--- config.mk ---
export PLATFORM = asap7
export DESIGN_NAME = current_sample_seq
export DESIGN_NICKNAME = d
export VERILOG_FILES = /design/src/rtl/current_sample_seq.sv
export SDC_FILE = /design/constraint.sdc
export NUM_CORES = 1
export LEC_CHECK = 0
export BUFFER_PORTS_ARGS = -buffer_cell BUFx2_ASAP7_75t_R
export CAP_MARGIN = 20
export CORE_MARGIN = 1.5
export CORE_UTILIZATION = 30
export CORNER = WC
export CTS_CLUSTER_DIAMETER = 8
export CTS_CLUSTER_SIZE = 28
export DETAILED_ROUTE_END_ITERATION = 7
export SYNTH_ARGS = -nofsm -noshare
export SYNTH_HDL_FRONTEND = slang
export SYNTH_SLANG_ARGS = --single-unit
--- constraint.sdc ---
# times in ps, capacitances in fF
create_clock -name clk -period 2000 [get_ports clk]
set_clock_uncertainty 20 [all_clocks]
set_input_delay 300 -clock clk [delete_from_list [all_inputs] [get_ports clk]]
set_output_delay 300 -clock clk [all_outputs]
set_load 0.5 [all_outputs]
--- src/rtl/current_sample_seq.sv ---
// rtl/current_sample_seq.sv - current sensor sampling FSM with offset correction and 5.22 scaling
// Optional offset calibration is compiled in with SAMPLE_CALI_EN.
`timescale 1ns/1ps
module current_sample_seq #(
   parameter logic [7:0]         SENSOR_REG = 8'h01,
   parameter int unsigned        TIMEOUT    = 1024,
   parameter logic signed [26:0] SCALE_Q22  = 27'sd4194
) (
   input  logic        clk,
   input  logic        reset,
   input  logic        sample_tick,
   input  logic        cali,
   output logic        rd_req,
   output logic [7:0]  rd_reg,
   input  logic        rd_done,
   input  logic [15:0] rd_data,
   input  logic        rd_err,
   output logic [26:0] data_out,
   output logic        data_valid,
   output logic        cali_busy,
   output logic [7:0]  err_cnt,
   output logic [7:0]  ovr_cnt
);

   localparam int TW = $clog2(TIMEOUT + 1);

   typedef enum logic [1:0] {IDLE, REQ, CONV, OUT} state_t;

   state_t               state, state_nxt;
   logic [TW-1:0]        timer;
   logic signed [15:0]   raw_q;
   logic signed [16:0]   offset;
   logic signed [16:0]   corrected;
   logic signed [43:0]   product;
   logic [26:0]          sat;
   logic                 accept;
   logic                 timeout_hit;
   logic                 err_evt;

   assign rd_req      = (state == REQ);
   assign rd_reg      = SENSOR_REG;
   assign data_valid  = (state == OUT);
   assign accept      = (state == REQ) && rd_done && !rd_err;
   assign timeout_hit = (state == REQ) && !rd_done && (timer == TW'(TIMEOUT - 1));
   assign err_evt     = ((state == REQ) && rd_done && rd_err) || timeout_hit;

   // raw and offset are both 16-bit ranged, so their difference always fits 17 bits
   assign corrected = {raw_q[15], raw_q} - offset;
   assign product   = 44'(corrected) * 44'(SCALE_Q22);

   always_comb begin
      sat = product[26:0];
      if (!((&product[43:26]) || !(|product[43:26])))
         sat = product[43] ? 27'h4000000 : 27'h3FFFFFF;
   end

   always_comb begin
      state_nxt = state;
      case (state)
         IDLE: if (sample_tick) state_nxt = REQ;
         REQ: begin
            if (rd_done)          state_nxt = rd_err ? IDLE : CONV;
            else if (timeout_hit) state_nxt = IDLE;
         end
         // calibration samples never reach the integrator
         CONV:    state_nxt = cali_busy ? IDLE : OUT;
         OUT:     state_nxt = IDLE;
         default: state_nxt = IDLE;
      endcase
   end

   always_ff @(posedge clk or posedge reset) begin
      if (reset) state <= IDLE;
      else       state <= state_nxt;
   end

   always_ff @(posedge clk or posedge reset) begin
      if (reset) begin
         timer    <= '0;
         raw_q    <= '0;
         data_out <= '0;
         err_cnt  <= '0;
         ovr_cnt  <= '0;
      end else begin
         timer <= (state == REQ) ? timer + TW'(1) : '0;
         if (accept) raw_q <= rd_data;
         if (state == CONV && !cali_busy) data_out <= sat;
         if (err_evt && err_cnt != 8'hFF) err_cnt <= err_cnt + 8'd1;
         if (sample_tick && state != IDLE && ovr_cnt != 8'hFF) ovr_cnt <= ovr_cnt + 8'd1;
      end
   end

`ifdef SAMPLE_CALI_EN
   logic signed [20:0] cal_sum;
   logic signed [20:0] cal_sum_nxt;
   logic [3:0]         cal_cnt;
   logic               cal_busy_q;

   assign cal_sum_nxt = cal_sum + 21'(raw_q);
   assign cali_busy   = cal_busy_q;

   // a cali strobe always wins, so a restart discards the partial sum
   always_ff @(posedge clk or posedge reset) begin
      if (reset) begin
         cal_sum    <= '0;
         cal_cnt    <= '0;
         cal_busy_q <= 1'b0;
         offset     <= '0;
      end else if (cali) begin
         cal_sum    <= '0;
         cal_cnt    <= '0;
         cal_busy_q <= 1'b1;
      end else if (state == CONV && cal_busy_q) begin
         if (cal_cnt == 4'd15) begin
            offset     <= cal_sum_nxt[20:4];
            cal_sum    <= '0;
            cal_cnt    <= '0;
            cal_busy_q <= 1'b0;
         end else begin
            cal_sum <= cal_sum_nxt;
            cal_cnt <= cal_cnt + 4'd1;
         end
      end
   end
`else
   logic unused_cali;

   assign unused_cali = cali;
   assign offset      = '0;
   assign cali_busy   = 1'b0;
`endif

endmodule

==> flow_metrics.py, run 1 <==
metrics = {
    "finish": {
        "utilization": 0.340,
        "syn2layout_area_growth_pct": 12.1,
        "diodes": 0,
        "drive_gt1_frac": 0.391,
        "fillers": 1542,
        "nNetsFinal": 843,
        "final_cell_area_sq_um": 102,
        "instances_no_fill": 931,
    },
    "status": {
        "status": "finished clean",
    },
    "detailed_routing": {
        "vias": 6018,
        "drt_iter0_markers": 154,
        "m3_length_um": 818,
        "firstDrtPassIters": 4,
        "routed_wl_um": 1750,
        "route.detailed.drc": 0,
        "wl_m4_um": 118,
        "ant_nets": 0,
        "avgViaCountPerCell": 6.46,
        "drt-m2-wl_um": 761,
        "wl_per_cell_um": 1.88,
    },
    "sta": {
        "finalSetupViolations": 0,
        "tns_ps": 0,
        "hold_viol_final": 0,
        "slew-limit-headroom": 0.233,
        "timing.fmax_mhz": 764,
        "min_period_ps": 1308,
        "final.period_utilization": 0.654,
        "rsz0062_at_grt": "false",
        "drv_slew": 0,
        "tightest_slew_ps": 245,
    },
    "cts": {
        "cts.sinks": 72,
        "root_buffer": "BUFx4",
        "insertion_delay_ps": 96,
        "cts_buffers": 9,
        "cts_tree": "built",
        "post_cts_resized": 0,
        "post-cts-setup-buffers": 0,
        "clk_path_buf_depth": 2,
        "clk_pin_slew_ps": 40,
        "htree_levels": 3,
        "hold_buffers": 0,
    },
    "worst_setup_path": {
        "critPathKind": "flop to flop",
        "required_ps": 2044,
        "end_kind": "flop",
        "startpoint_type": "flop",
        "cp.arrival_ps": 1352,
        "r2r_setup_slack_ps": 692,
        "crit_fanout": 22,
    },
    "placement": {
        "place.detailed.hpwl_um": 1400,
        "placed_cells": 915,
        "io_buffers": 65,
        "place.gp.congestion": 0.536,
        "postPlaceCellArea_sq_um": 100,
    },
    "floorplanning": {
        "die_h_um": 20.4,
        "die_area_sq_um": 418,
        "placementRows": 64,
        "io_pins": 76,
        "die-width_um": 20.4,
        "core_area_sq_um": 300,
        "start_util": 0.303,
    },
    "yosys": {
        "synth_top_area_share": 0.299,
        "avgSynthCellArea_sq_um": 0.135,
        "async_reset_ff_frac": 1.00,
        "synth_ff_type": "DFFASRHQNx1",
        "seq_area_frac_synth": 0.299,
        "synthTopCellsByArea": "DFFASRHQNx1 (30%), XNOR2x2 (12%), FAx1 (5.1%), NAND2x1 (4.9%), INVx1 (4.4%)",
        "syn_inst": 677,
        "synth-seq-cells": 72,
        "synth_area_sq_um": 91.2,
        "synth_largest_area_cell": "DFFASRHQNx1",
        "yosys_warnings": 1,
        "ys_types": 40,
    },
    "global_routing": {
        "overflow": 0,
        "grtUsageTotal": 0.0525,
        "grt_pass1_wl_um": 2820,
        "grt_max_degree": 43,
        "grt_pass1_vias": 5549,
    },
    "hold_path": {
        "hp-class": "flop to flop",
    },
    "job": {
        "maxCapViolCount": 0,
    },
}
## critical path: stages (launching register included)
cell         delay (ps)
DFFASRHQNx1         158
INVx1                67
AND2x2               47
XNOR2x2              55
AND2x2               35
FAx1                170
INVx1                37
FAx1                144
XOR2x2               88
NAND2x1              37
OA21x2               43
AND4x1               42
AO22x1               45
OAI21x1              24
NAND3x1              47
AND3x1              130
AO221x2              76
## area by class of cell
cell class | count | area, sq um | area share
multi-input cells | 472 | 56.7 | 0.555
clock buffers | 13 | 1.47 | 0.0144
flip-flops and latches | 72 | 27.3 | 0.267
repair buffers | 71 | 5.18 | 0.0506
well taps | 128 | 3.73 | 0.0365
tie cells | 81 | 3.54 | 0.0347
clock inverters | 3 | 0.277 | 0.00271
inverters | 91 | 4.01 | 0.0392
## sequential cells by signal (all words and copies together), names as in the netlist
| register | count |
|---|---|
| raw_q | 16 |
| ovr_cnt | 8 |
| data_out | 27 |
| err_cnt | 8 |
| timer | 11 |
| state | 2 |
## metal layers
metal	global-route usage	part of all wire
M7	0	0
M6	0	0
M5	0.0139	0.031
M4	0.0165	0.067
M3	0.0995	0.47
M2	0.127	0.43
## kinds of logic after synthesis
family / after synthesis / synth area share
other cells: 2 / 0.000959
fa+ha+maj: 37 / 0.0716
flops: 72 / 0.299
compound gates: 136 / 0.184
buf+inv: 131 / 0.0780
simple gates: 209 / 0.207
xor+xnor: 90 / 0.159
## layout by cell type, fill, tap and decap left out, drive strengths merged, types with 5 or more instances in the layout
cell / netlist / routed
DFFASRHQN: 72 / 72
NAND2: 51 / 51
OR4: 6 / 6
AND2: 40 / 40
OAI21: 19 / 19
XNOR2: 74 / 74
AOI21: 6 / 6
AND3: 18 / 18
AO221: 24 / 24
INV: 91 / 94
AO21: 28 / 28
MAJ: 14 / 14
OR3: 36 / 36
NOR2: 16 / 16
BUF: 40 / 84
AO32: 5 / 5
OA21: 31 / 31
TIEHI: 1 / 73
OR2: 29 / 29
NAND3: 5 / 5
XOR2: 16 / 16
AO31: 5 / 5
TIELO: 1 / 8
AND4: 5 / 5
FA: 23 / 23
## synthesized netlist by cell type (15+ instances only)
| cell type | n |
|---|---|
| FAx1 | 23 |
| OR2x2 | 29 |
| AO21x1 | 27 |
| AND3x1 | 18 |
| INVx1 | 91 |
| AND2x2 | 40 |
| AO221x1 | 15 |
| OR3x1 | 36 |
| DFFASRHQNx1 | 72 |
| XNOR2x2 | 71 |
| OA21x2 | 31 |
| OAI21x1 | 19 |
| XOR2x2 | 16 |
| BUFx2 | 33 |
| NAND2x1 | 51 |
| NOR2x1 | 16 |
## path summary, 6_finish.rpt
kind | start | endpoint | depth (start not counted)
max in group asynchronous | reset | err_cnt[3]$_DFFE_PP0P_ | 3
min | err_cnt[7]$_DFFE_PP0P_ | err_cnt[7]$_DFFE_PP0P_ | 1
min reg2reg | err_cnt[7]$_DFFE_PP0P_ | err_cnt[7]$_DFFE_PP0P_ | 1
max | raw_q[14]$_DFFE_PP0P_ | data_out[3]$_DFFE_PP0P_ | 16
min in group asynchronous | reset | ovr_cnt[5]$_DFFE_PP0P_ | 2
max reg2reg | raw_q[14]$_DFFE_PP0P_ | data_out[3]$_DFFE_PP0P_ | 16
## per-stage QoR
step                worst slack (ps)  hold slack (ps)
floorplan                        934             62.3
global placement                 707             66.7
detailed placement               691             66.7
CTS                              680             66.0
global route                     624             69.8
finish                           692             64.8
Power of run 1 is not shown: default switching activity piles up to over one toggle a cycle in this logic, so the estimate is an artifact.
==> inputs of run 2 (changes only) <==
- clock period: 2000 -> 1060 ps (I/O delays scaled with it)
==> run 2 against run 1 <==
Hold slack got worse by 9.2 ps. Flip-flop and latch count did not move. Register-to-register slack got worse by 650 ps. Die area did not move. Highest routed layer unchanged. Worst setup slack got worse by 650 ps.
==> flow_metrics.py, run 2 (synthesis results as in run 1) <==
metrics = {
    "finish": {
        "nNetsFinal": 885,
        "regMostFlops": "data_out",
        "final_common_cell": "BUFx2",
        "drive_gt1_frac": 0.424,
        "largest_registers": "data_out (27), raw_q (16), timer (11)",
        "diodes": 0,
        "syn2layout_area_growth_pct": 15.8,
        "most-common-layout-cells": "BUFx2 (106), INVx1 (88), TIEHIx1 (73), DFFASRHQNx1 (72), XNOR2x2 (71)",
        "largest_register_ffs": 27,
    },
    "detailed_routing": {
        "drt_iter0_markers": 110,
        "vias": 6099,
        "firstDrtPassIters": 4,
        "wl_per_cell_um": 1.79,
        "routed_wl_um": 1740,
        "avgViaCountPerCell": 6.27,
        "route.detailed.drc": 0,
        "ant_nets": 0,
    },
    "global_routing": {
        "grtUsageTotal": 0.0521,
        "grt_pass1_wl_um": 2830,
        "grt_max_degree": 53,
        "grt_pass1_vias": 5750,
        "overflow": 0,
    },
    "floorplanning": {
        "die-width_um": 20.4,
        "placementRows": 64,
        "core_area_sq_um": 300,
        "die_h_um": 20.4,
        "die_area_sq_um": 418,
        "io_pins": 76,
        "start_util": 0.303,
    },
    "worst_setup_path": {
        "cp.arrival_ps": 1058,
        "end_kind": "flop",
        "crit_fanout": 25,
        "required_ps": 1105,
        "critPathKind": "flop to flop",
        "startpoint_type": "flop",
        "worstPathCellList": "AND2x2 -> XNOR2x2 -> XNOR2x2 -> FAx1 -> INVx1 -> FAx1 -> XOR2x2 -> NAND2x1 -> OA21x2 -> AND4x1 -> AO22x1 -> OAI21x1 -> AO21x2 -> AOI21x1 -> BUFx5 -> AO221x2",
        "crit_slowest_cell": "FAx1",
        "max_stage_delay_ps": 161,
    },
    "cts": {
        "cts_tree": "built",
        "cts_buffers": 9,
        "htree_levels": 3,
        "clk_path_buf_depth": 2,
        "clk_pin_slew_ps": 43,
        "cts.sinks": 72,
        "root_buffer": "BUFx4",
        "insertion_delay_ps": 94,
    },
    "status": {
        "status": "finished clean",
    },
    "sta": {
        "drv_slew": 0,
        "tightest_slew_ps": 250,
        "rsz0062_at_grt": "false",
        "timing.fmax_mhz": 987,
        "min_period_ps": 1014,
        "slew-limit-headroom": 0.219,
        "hold_viol_final": 0,
        "finalSetupViolations": 0,
        "tns_ps": 0,
        "final.period_utilization": 0.956,
    },
    "job": {
        "maxCapViolCount": 0,
    },
    "placement": {
        "io_buffers": 65,
        "place.gp.congestion": 0.539,
        "place.detailed.hpwl_um": 1440,
    },
    "hold_path": {
        "hp-class": "primary input to asynchronous set/reset pin",
    },
}
[run 2: cell count changes in the layout (fill, tap and decap cells not counted), moves of 2 or more]
| cell | previous run | this run |
|---|---|---|
| BUFx2 | 73 | 106 |
| BUFx3 | 0 | 5 |
| BUFx5 | 0 | 2 |
| INVx1 | 90 | 88 |
| INVx2 | 0 | 2 |
| INVx6 | 0 | 2 |
[run 2: cell type report]
class,count,area [sq um]
Clock buffer,12,1.50
Fill cell,1509,195
Sequential cell,72,27.3
Multi-Input combinational cell,472,56.7
Clock inverter,4,0.408
Timing Repair Buffer,113,8.40
Inverter,91,4.04
Tie cell,81,3.54
Tap cell,128,3.73
[run 2: final timing paths]
check | from | slack [ps] | depth (start not counted) | to
setup / recovery | raw_q[13]$_DFFE_PP0P_ | 46 | 16 | data_out[8]$_DFFE_PP0P_
hold / removal | reset | 56 | 2 | data_out[14]$_DFFE_PP0P_
setup reg to reg | raw_q[13]$_DFFE_PP0P_ | 46 | 16 | data_out[8]$_DFFE_PP0P_
hold reg to reg | data_out[26]$_DFFE_PP0P_ | 65 | 1 | data_out[26]$_DFFE_PP0P_
max in group asynchronous | reset | 781 | 3 | raw_q[13]$_DFFE_PP0P_
min in group clk | data_out[26]$_DFFE_PP0P_ | 65 | 1 | data_out[26]$_DFFE_PP0P_
[run 2: repair_timing]
action / CTS / global route
pin swaps: 3 / 5
hold buffers: 0 / 0
setup buffers: 4 / 7
endpoints found under the hold margin: 0 / 0
setup endpoints to repair: 7 / 25
gates resized for setup: 0 / 5
cloned: 0 / 0
[run 2: through the flow]
stage	setup slack, ps	util	cell area [sq um]	hold WS, ps	cells
after CTS	5.19	0.349	105	51.7	966
after detailed placement	1.22	0.342	103	68.1	946
final	46.4	0.351	106	55.5	973
after global placement	7.36	0.342	103	65.1	946
after floorplan	3.14	-	94.7	62.3	756
after global routing	2.94	0.351	106	49.8	973
[run 2: worst max-delay path, delay by kind of cell, from the launching register on]
family / cells / cell delay (ps)
XOR/XNOR: 3 / 182
adder cells (fa/ha/maj): 2 / 196
buffers and inverters: 2 / 88
AND/OR/NAND/NOR: 3 / 130
AO/OA/AOI/OAI: 6 / 236
flip-flops: 1 / 123
[run 2: routing by layer]
layer,wire length (um),up-vias,GRT usage
M7,0,-,0
M6,0,0,0
M5,60,0,0.0149
M4,110,46,0.0144
M3,815,216,0.100
M2,757,3415,0.125
M1,-,2422,-
Power of run 2 is left out for the same reason.
==> inputs of run 3 (changes only) <==
- PLACE_DENSITY: unset -> 0.48
- SLEW_MARGIN: unset -> 20
==> run 3 against run 2 <==
First-iteration DRC count grew 18%. Core utilization grew 0.86 points. Final area grew 2.5%. Worst setup slack lost 2.6 ps. Die area is the same. Via count grew 2.3%. Non-clock buffer count grew 22. Fmax shrank 0.26%. Sequential share of layout area shrank 0.62 points. Global-route usage grew 0.23 points. Critical endpoint is now data_out[7]$_DFFE_PP0P_. Largest cell class unchanged. Highest routed layer unchanged.
==> flow_metrics.py, run 3 (synthesis results as in run 1) <==
metrics = {
    "sta": {
        "holdWs_ps": 44.2,
        "rsz0062_at_grt": "false",
        "setup_ws_ps": 43.7,
        "min_period_ps": 1016,
        "tightest_slew_ps": 235,
        "timing.fmax_mhz": 984,
        "hold_viol_final": 0,
        "finalSetupViolations": 0,
        "drv_slew": 0,
        "slew-limit-headroom": 0.265,
        "final.period_utilization": 0.959,
    },
    "global_routing": {
        "grt_util_m4": 0.0172,
        "gr-usage-m3": 0.0985,
        "grt_busiest_layer": "M2",
        "overflow": 0,
        "grt_use_m2": 0.137,
        "grt_pass1_vias": 5736,
        "grt_pass1_wl_um": 2930,
        "grt_max_degree": 50,
        "grtUsageTotal": 0.0544,
    },
    "status": {
        "status": "finished clean",
    },
    "floorplanning": {
        "die_h_um": 20.4,
        "die_area_sq_um": 418,
        "placementRows": 64,
        "start_util": 0.303,
        "core_area_sq_um": 300,
        "io_pins": 76,
        "die-width_um": 20.4,
    },
    "cts": {
        "cts_tree": "built",
        "clk_path_buf_depth": 2,
        "hold_buffers": 0,
        "root_buffer": "BUFx4",
        "clk_pin_slew_ps": 43,
        "cts_buffers": 9,
        "htree_levels": 3,
        "cts.sinks": 72,
        "insertion_delay_ps": 97,
    },
    "detailed_routing": {
        "ant_nets": 0,
        "drt_iter0_markers": 130,
        "wl_per_cell_um": 1.85,
        "vias": 6238,
        "avgViaCountPerCell": 6.27,
        "route.detailed.drc": 0,
        "routed_wl_um": 1840,
        "firstDrtPassIters": 2,
    },
    "finish": {
        "utilization": 0.360,
        "nNetsFinal": 907,
        "drive_gt1_frac": 0.437,
        "largest_register_ffs": 27,
        "diodes": 0,
        "fillers": 1539,
        "regMostFlops": "data_out",
        "final_cell_area_sq_um": 108,
        "final_common_cell": "BUFx2",
        "largest_registers": "data_out (27), raw_q (16), timer (11)",
        "syn2layout_area_growth_pct": 18.7,
        "most-common-layout-cells": "BUFx2 (114), INVx1 (89), TIEHIx1 (73), DFFASRHQNx1 (72), XNOR2x2 (71)",
    },
    "worst_setup_path": {
        "required_ps": 1111,
        "end_kind": "flop",
        "startpoint_type": "flop",
        "cp.arrival_ps": 1067,
        "crit_fanout": 7,
        "critPathKind": "flop to flop",
    },
    "job": {
        "maxCapViolCount": 0,
    },
    "placement": {
        "dp_slack_ps": -0.668,
        "place.detailed.hpwl_um": 1460,
        "io_buffers": 65,
        "place.gp.congestion": 0.535,
        "postPlaceCellArea_sq_um": 103,
    },
    "hold_path": {
        "hp-class": "primary input to asynchronous set/reset pin",
    },
}
## run 3: cell types whose count changed in the layout (fill, tap and decap cells not counted), sizes merged
cell / change
BUF: +19
CKINVDC: +2
INV: +1
## run 3: path summary, 6_finish.rpt
check	from	end	slack, ps	cells after the start
max reg2reg	raw_q[12]$_DFFE_PP0P_	data_out[7]$_DFFE_PP0P_	44	18
min	reset	ovr_cnt[5]$_DFFE_PP0P_	44	2
max	raw_q[12]$_DFFE_PP0P_	data_out[7]$_DFFE_PP0P_	44	18
min reg2reg	err_cnt[7]$_DFFE_PP0P_	err_cnt[7]$_DFFE_PP0P_	65	1
min in group clk	err_cnt[7]$_DFFE_PP0P_	err_cnt[7]$_DFFE_PP0P_	65	1
max in group asynchronous	reset	timer[6]$_DFF_PP0_	801	4
## run 3: cell type report
type	count	area (sq um)	share of cell area
Multi-Input combinational cell	472	56.7	0.524
Sequential cell	72	27.3	0.252
Timing Repair Buffer	135	10.8	0.0997
Tap cell	128	3.73	0.0345
Clock buffer	9	0.919	0.00849
Inverter	91	4.02	0.0372
Tie cell	81	3.54	0.0327
Clock inverter	7	1.21	0.0112
## run 3: critical path, stage by stage, from the launching register on
cell         delay [ps]
DFFASRHQNx1         113
BUFx3                41
BUFx2                42
OR3x1                56
XNOR2x2              50
FAx1                 56
INVx1                30
FAx1                102
BUFx3                40
XOR2x2               53
NAND2x1              33
OA21x2               43
AND4x1               42
AO22x1               42
OAI21x1              22
AO21x2               52
AOI21x1              51
BUFx3                54
AO221x2              44
## run 3: through the flow
stage | TNS [ps] | std cells
2_1_floorplan | 0 | 756
3_3_place_gp | 0 | 949
3_5_place_dp | -0.668 | 949
4_1_cts | 0 | 967
5_1_grt | 0 | 995
6_report | 0 | 995
## run 3: timing repair
action | 4_1_cts | 5_1_grt
gates cloned | 0 | 2
gates resized for setup | 0 | 9
setup buffers | 2 | 24
setup endpoints to repair | 13 | 24
hold endpoints to repair | 0 | 0
pin swaps | 1 | 12
## run 3: layer usage
metal  routed length (um)  vias to the layer above
M1                      -                     2464
M5                     54                        0
M7                      0                        -
M2                    829                     3546
M4                    122                       42
M6                      0                        0
M3                    835                      186
Power of run 3 is left out for the same reason.
